**src/rtl/snn_feeder_pkg.sv**
```systemverilog
// Shared constants, load-select encoding and FSM state type for the SNN input feeder.
package snn_pkg;

    localparam int unsigned WEIGHT_LEN = 4;
    localparam int unsigned KER_LEN    = 9;
    localparam int unsigned IMG_LEN    = 72;
    localparam int unsigned CNT_W      = 7;

    localparam logic [1:0] SEL_WEIGHT = 2'd0;
    localparam logic [1:0] SEL_KER    = 2'd1;
    localparam logic [1:0] SEL_IMG    = 2'd2;
    localparam logic [1:0] SEL_NONE   = 2'd3;

    typedef enum logic [1:0] {
        ST_IDLE,
        ST_SEND,
        ST_WAIT,
        ST_DONE
    } feeder_state_e;

endpackage

```
**src/rtl/snn_feeder_mem.sv**
```systemverilog
// Weight/kernel/image register files: one write port, three combinational read ports
// sharing a single index. Out-of-range reads return 0.
module snn_feeder_mem
    import snn_pkg::*;
#(
    parameter int unsigned DATA_W = 8
) (
    input  logic              clk,
    input  logic              rst,
    input  logic              we_i,
    input  logic [1:0]        sel_i,
    input  logic [CNT_W-1:0]  addr_i,
    input  logic [DATA_W-1:0] wdata_i,
    input  logic [CNT_W-1:0]  rd_idx_i,
    output logic [DATA_W-1:0] weight_o,
    output logic [DATA_W-1:0] ker_o,
    output logic [DATA_W-1:0] img_o
);

    logic [DATA_W-1:0] weight_q [WEIGHT_LEN];
    logic [DATA_W-1:0] ker_q    [KER_LEN];
    logic [DATA_W-1:0] img_q    [IMG_LEN];

    logic weight_wr, ker_wr, img_wr;

    assign weight_wr = we_i && (sel_i == SEL_WEIGHT) && (addr_i < CNT_W'(WEIGHT_LEN));
    assign ker_wr    = we_i && (sel_i == SEL_KER)    && (addr_i < CNT_W'(KER_LEN));
    assign img_wr    = we_i && (sel_i == SEL_IMG)    && (addr_i < CNT_W'(IMG_LEN));

    always_ff @(posedge clk) begin
        if (rst) begin
            for (int unsigned i = 0; i < WEIGHT_LEN; i++) weight_q[i] <= '0;
            for (int unsigned i = 0; i < KER_LEN; i++)    ker_q[i]    <= '0;
            for (int unsigned i = 0; i < IMG_LEN; i++)    img_q[i]    <= '0;
        end else begin
            if (weight_wr) weight_q[addr_i[1:0]] <= wdata_i;
            if (ker_wr)    ker_q[addr_i[3:0]]    <= wdata_i;
            if (img_wr)    img_q[addr_i]         <= wdata_i;
        end
    end

    // A write in the same cycle as the read is forwarded, so a load issued
    // together with start is what the first SEND cycle transmits.
    always_comb begin
        weight_o = '0;
        ker_o    = '0;
        img_o    = '0;
        if (rd_idx_i < CNT_W'(WEIGHT_LEN)) begin
            weight_o = (weight_wr && addr_i == rd_idx_i) ? wdata_i : weight_q[rd_idx_i[1:0]];
        end
        if (rd_idx_i < CNT_W'(KER_LEN)) begin
            ker_o = (ker_wr && addr_i == rd_idx_i) ? wdata_i : ker_q[rd_idx_i[3:0]];
        end
        if (rd_idx_i < CNT_W'(IMG_LEN)) begin
            img_o = (img_wr && addr_i == rd_idx_i) ? wdata_i : img_q[rd_idx_i];
        end
    end

endmodule

```
**src/rtl/snn_feeder.sv**
```systemverilog
// SNN input-stream feeder: local storage, IDLE/SEND/WAIT/DONE sequencer, registered outputs.
// Optional WAIT watchdog enabled by defining SNN_FEEDER_TIMEOUT_EN.
module snn_feeder
    import snn_pkg::*;
#(
    parameter int unsigned DATA_W      = 8,
    parameter int unsigned OUT_W       = 10,
    parameter int unsigned TIMEOUT_CYC = 1023
) (
    input  logic              clk,
    input  logic              rst,
    input  logic              load_valid,
    input  logic [1:0]        load_sel,
    input  logic [6:0]        load_addr,
    input  logic [DATA_W-1:0] load_data,
    input  logic              start,
    output logic              busy,
    output logic              done,
    output logic [OUT_W-1:0]  result,
    output logic              timeout,
    output logic              proto_err,
    output logic              snn_in_valid,
    output logic [DATA_W-1:0] snn_img,
    output logic [DATA_W-1:0] snn_ker,
    output logic [DATA_W-1:0] snn_weight,
    input  logic              snn_out_valid,
    input  logic [OUT_W-1:0]  snn_out_data
);

    feeder_state_e     state_q, state_d;
    logic [CNT_W-1:0]  cnt_q, cnt_d;

    logic              accept_start;
    logic              wd_expired;
    logic              send_d;

    logic [DATA_W-1:0] mem_weight, mem_ker, mem_img;

    logic              busy_q, busy_d;
    logic              done_q, done_d;
    logic [OUT_W-1:0]  result_q, result_d;
    logic              timeout_q, timeout_d;
    logic              proto_err_q, proto_err_d;
    logic              in_valid_q, in_valid_d;
    logic [DATA_W-1:0] img_q, img_d;
    logic [DATA_W-1:0] ker_q, ker_d;
    logic [DATA_W-1:0] weight_q, weight_d;

    assign accept_start = start && (state_q == ST_IDLE);

    // Read index is the next count so the output registers hold the byte for cnt.
    snn_feeder_mem #(
        .DATA_W(DATA_W)
    ) u_mem (
        .clk      (clk),
        .rst      (rst),
        .we_i     (load_valid && (state_q == ST_IDLE)),
        .sel_i    (load_sel),
        .addr_i   (load_addr),
        .wdata_i  (load_data),
        .rd_idx_i (cnt_d),
        .weight_o (mem_weight),
        .ker_o    (mem_ker),
        .img_o    (mem_img)
    );

`ifdef SNN_FEEDER_TIMEOUT_EN
    logic [10:0] wd_q, wd_d;

    assign wd_expired = (state_q == ST_WAIT) && (wd_q >= 11'(TIMEOUT_CYC));
    assign wd_d       = (state_q == ST_WAIT) ? wd_q + 11'd1 : '0;

    always_ff @(posedge clk) begin
        if (rst) begin
            wd_q <= '0;
        end else begin
            wd_q <= wd_d;
        end
    end
`else
    logic unused_timeout_cfg;

    assign wd_expired         = 1'b0;
    assign unused_timeout_cfg = ^TIMEOUT_CYC;
`endif

    always_ff @(posedge clk) begin
        if (rst) begin
            state_q <= ST_IDLE;
            cnt_q   <= '0;
        end else begin
            state_q <= state_d;
            cnt_q   <= cnt_d;
        end
    end

    always_comb begin
        state_d = state_q;
        cnt_d   = cnt_q;
        unique case (state_q)
            ST_IDLE: begin
                if (start) begin
                    state_d = ST_SEND;
                    cnt_d   = '0;
                end
            end
            ST_SEND: begin
                if (cnt_q == CNT_W'(IMG_LEN - 1)) begin
                    state_d = ST_WAIT;
                end else begin
                    cnt_d = cnt_q + CNT_W'(1);
                end
            end
            ST_WAIT: begin
                if (snn_out_valid || wd_expired) begin
                    state_d = ST_DONE;
                end
            end
            ST_DONE: begin
                state_d = ST_IDLE;
            end
            default: begin
                state_d = ST_IDLE;
            end
        endcase
    end

    always_comb begin
        send_d      = (state_d == ST_SEND);
        in_valid_d  = send_d;
        img_d       = send_d ? mem_img    : '0;
        ker_d       = send_d ? mem_ker    : '0;
        weight_d    = send_d ? mem_weight : '0;
        busy_d      = (state_d == ST_SEND) || (state_d == ST_WAIT);
        done_d      = (state_d == ST_DONE);
        result_d    = result_q;
        timeout_d   = timeout_q;
        proto_err_d = proto_err_q;

        if (accept_start) begin
            result_d    = '0;
            timeout_d   = 1'b0;
            proto_err_d = 1'b0;
        end

        if (state_q == ST_WAIT) begin
            if (snn_out_valid) begin
                result_d = snn_out_data;
            end else if (wd_expired) begin
                result_d  = '0;
                timeout_d = 1'b1;
            end
        end else if (snn_out_valid) begin
            proto_err_d = 1'b1;
        end
    end

    always_ff @(posedge clk) begin
        if (rst) begin
            busy_q      <= 1'b0;
            done_q      <= 1'b0;
            result_q    <= '0;
            timeout_q   <= 1'b0;
            proto_err_q <= 1'b0;
            in_valid_q  <= 1'b0;
            img_q       <= '0;
            ker_q       <= '0;
            weight_q    <= '0;
        end else begin
            busy_q      <= busy_d;
            done_q      <= done_d;
            result_q    <= result_d;
            timeout_q   <= timeout_d;
            proto_err_q <= proto_err_d;
            in_valid_q  <= in_valid_d;
            img_q       <= img_d;
            ker_q       <= ker_d;
            weight_q    <= weight_d;
        end
    end

    assign busy         = busy_q;
    assign done         = done_q;
    assign result       = result_q;
    assign timeout      = timeout_q;
    assign proto_err    = proto_err_q;
    assign snn_in_valid = in_valid_q;
    assign snn_img      = img_q;
    assign snn_ker      = ker_q;
    assign snn_weight   = weight_q;

endmodule
```
**config.mk**
```make
export PLATFORM = ihp-sg13g2
export DESIGN_NAME = snn_feeder
export DESIGN_NICKNAME = d
export VERILOG_FILES = /design/src/rtl/snn_feeder_pkg.sv /design/src/rtl/snn_feeder_mem.sv /design/src/rtl/snn_feeder.sv
export SDC_FILE = /design/constraint.sdc
export NUM_CORES = 2
export LEC_CHECK = 0
export BUFFER_PORTS_ARGS = -buffer_cell sg13g2_buf_2
export CORE_ASPECT_RATIO = 1.1
export CORE_MARGIN = 20
export CORE_UTILIZATION = 44
export CTS_CLUSTER_SIZE = 5
export DETAILED_ROUTE_END_ITERATION = 10
export GPL_TIMING_DRIVEN = 0
export PLACE_DENSITY = 0.72
export SLEW_MARGIN = 25
export SYNTH_ARGS = -nofsm -noshare
export SYNTH_HDL_FRONTEND = slang
export SYNTH_SLANG_ARGS = --single-unit
```
**constraint.sdc**
```tcl
create_clock -name clk -period 3.2 [get_ports clk]
set_clock_uncertainty 0.1 [all_clocks]
set_input_delay 0.8 -clock clk [delete_from_list [all_inputs] [get_ports clk]]
set_output_delay 0.8 -clock clk [all_outputs]
set_load 0.01 [all_outputs]
```
==> qor.yml <==
global_routing:
  grt_max_degree: 17
  first_global_vias: 35100
  grt_pass1_wl_um: 332000
  grt_util_all_layers_pct: 16.0
  grt_remaining_overflow: 0
  antenna_found_initial: 0
pwr:
  peakVddDrop_v: 0.00629
  internal_power_mw: 22.4
  power_frac_comb_pct: 6.3
  p_leak_nw: 5000
  p_per_area_nw_per_um2: 306
  p_clk_share_pct: 48.4
  power.switching_mw: 4.95
  swShare_pct: 18.1
  power_mw: 27.3
  seqPwrFrac_pct: 45.3
clock_network:
  insertion_delay_ns: 0.42
  clk_path_buf_depth: 4
  cts_tree: "built"
  cts_made_buffers: 195
  path_clk_slew_ns: 0.02
  cts_sinks: 727
  ctsRootBufferMaster: "buf_16"
  cts-hold-fix-buffers: 0
  h-tree-depth: 5
hold_path:
  min_path_type: "flip-flop to flip-flop"
layout:
  nFillCells: 8303
  area_growth_pct: 25.9
  fin_util_pct: 56.2
  design_area_um2: 89400
  regArea_um2: 35600
  final_cells: 5479
  drive_gt1_share_pct: 12.7
  nNetsFinal: 5498
  insertedDiodeCount: 0
  multi_input_area_um2: 29100
die:
  core_um2: 159000
  die_x_um: 423
  io_pins: 71
  die-height_um: 461
  start_util_pct: 44.6
  n_tap_cell: 0
  fp-row-count: 110
  die_area_um2: 195000
detailed_routing:
  wl_per_cell_um: 45.2
  first_pass_iters: 5
  wl_metal3_um: 104000
  drc: 0
  ant_nets: 0
  vias_per_cell: 6.94
  routed-wl-metal4_um: 40700
  wl_um: 248000
  wl_metal2_um: 98000
  drtIter0Drc: 4450
  vias: 38000
sta:
  fin_tns_setup_ns: -0.282
  rsz0062_at_grt: "true"
  fmax_ghz: 0.306
  timing.final.ws_setup_ns: -0.0709
  min_period_over_period_pct: 102
  setup_viol: 6
  slew_headroom_pct: 68.0
  fanout_violations: 1
  fin_crit_ns: 3.27
  whs_ns: 0.194
  tightest_slew_ns: 0.803
  slew_violations: 0
  hold_viol: 0
yosys:
  ys_top_cells_by_area: "dfrbpq_1, o21ai_1, mux2_1, nand3b_1, nand2_1"
  yosys_warnings: 3
  yosysMostFrequentCell: "dfrbpq_1"
  synthTopCellsByCount: "dfrbpq_1, o21ai_1, nand2_1"
  yosysTopAreaCellShare_pct: 50.2
  synth_cell_type_count: 39
  syn-cell-area_um2: 70900
  ys.flop_type: "dfrbpq_1"
  syn_avg_cell_area_um2: 17.2
  synthCells: 4133
  ys_seq_area_share_pct: 50.2
  yosysTopAreaCell: "dfrbpq_1"
  ys_ff_latch: 727
worst_setup_path:
  worstPathRequired_ns: 3.33
  arrival_ns: 3.40
  slowest_stage: "buf_1"
  end_kind: "flip-flop"
  cp-start-kind: "flip-flop"
  cp_cell_sequence: "buf_8 -> buf_1 -> and3_1 -> buf_2 -> nand4_1 -> buf_4 -> buf_2 -> buf_1 -> o21ai_1 -> buf_2 -> buf_1 -> o21ai_1 -> a221oi_1 -> or4_1 -> nand3_1 -> o21ai_1"
  cp_slowest_stage_delay_ns: 0.39
  worstPathMaxFanout: 8
  critPathKind: "flip-flop to flip-flop"
placement:
  numPortBuffers: 54
  place.detailed.hpwl_um: 193000
  place_inst: 5263
  pre_cts_ws_ns: -1.65
  place.gp.congestion: 0.596
  place_area_um2: 79200
flow_run:
  drv_cap: 0
status:
  violations: "fanout limit, setup timing"
  status: "finished with violations"
[registers in the layout, indices dropped and copies added (netlist names)]
name            count
u_mem.ker_q        72
done                1
cnt_q               7
snn_ker             8
u_mem.weight_q     32
proto_err           1
snn_in_valid        1
snn_weight          8
state_q             2
snn_img             8
result             10
busy                1
u_mem.img_q       576
[power groups by stage]
stage / clock network [mW] / logic [mW] / registers [mW]
2_1_floorplan: 0 / 0.795 / 12.5
6_report: 13.2 / 1.73 / 12.4
3_5_place_dp: 0 / 1.59 / 12.5
4_1_cts: 13.1 / 1.63 / 12.4
3_3_place_gp: 0 / 1.43 / 12.5
5_1_grt: 13.5 / 1.78 / 12.4
[cell usage in the layout, fill, tap and decap left out, types with 16 or more instances in the layout]
cell type,instances
nand3b_1,242
a22oi_1,71
nand2_2,47
o21ai_1,627
buf_2,203
buf_8,78
and2_1,31
a21o_1,49
buf_4,129
mux4_1,19
tiehi,727
nand3_1,77
mux2_1,262
nand2_1,397
a21oi_1,96
nor2b_1,138
nor3_1,82
dfrbpq_1,727
nand2b_1,291
nand4_1,16
buf_16,209
buf_1,475
inv_1,163
nor2_1,160
a221oi_1,82
[worst max-delay path, delay by kind of cell (launching register included)]
family	cells	cell delay (ns)
buf+inv	8	1.46
simple gates	4	0.70
compound gates	4	0.64
flops	1	0.18
[layer usage]
metal	part of all wire (%)	GRT usage (%)
Metal3	42	24.8
Metal4	16	5.36
Metal5	2.1	0.672
Metal2	40	34.2
[what timing repair did]
| item | CTS | global route |
|---|---|---|
| setup buffers | 3 | 3 |
| setup endpoints to repair | 20 | 10 |
| resized for setup | 99 | 39 |
| pin swaps | 14 | 18 |
| gates cloned | 0 | 0 |
[cell families (layout without fill, tap and decap cells)]
logic type	after synthesis	count (layout)	share of synthesized area (%)
and+or+nand+nor	1550	1550	20.1
AOI/OAI and AO/OA	930	930	13.0
DFF	727	727	50.2
buffers and inverters	638	1258	8.89
muxes	281	281	7.72
xor gates and xnor gates	5	5	0.102
other	2	728	0.0205
[final cells by class]
| cell class | instances | share of cell area, % |
|---|---|---|
| buffer | 474 | 6.12 |
| clock buffer | 210 | 10.6 |
| inverter | 164 | 1.00 |
| multi-input combinational | 2766 | 32.5 |
| sequential | 727 | 39.9 |
| tie | 728 | 5.91 |
| timing repair buffer | 410 | 3.93 |
[final timing paths]
kind                        end               start  cells after the start  slack (ns)
min reg2reg  u_mem.img_q[58][6]  u_mem.img_q[58][6]                      2        0.19
max reg2reg          snn_img[0]            cnt_q[1]                     16       -0.07
max                  snn_img[0]            cnt_q[1]                     16       -0.07
min          u_mem.img_q[58][6]  u_mem.img_q[58][6]                      2        0.19
(Power assumes the default switching activity.)
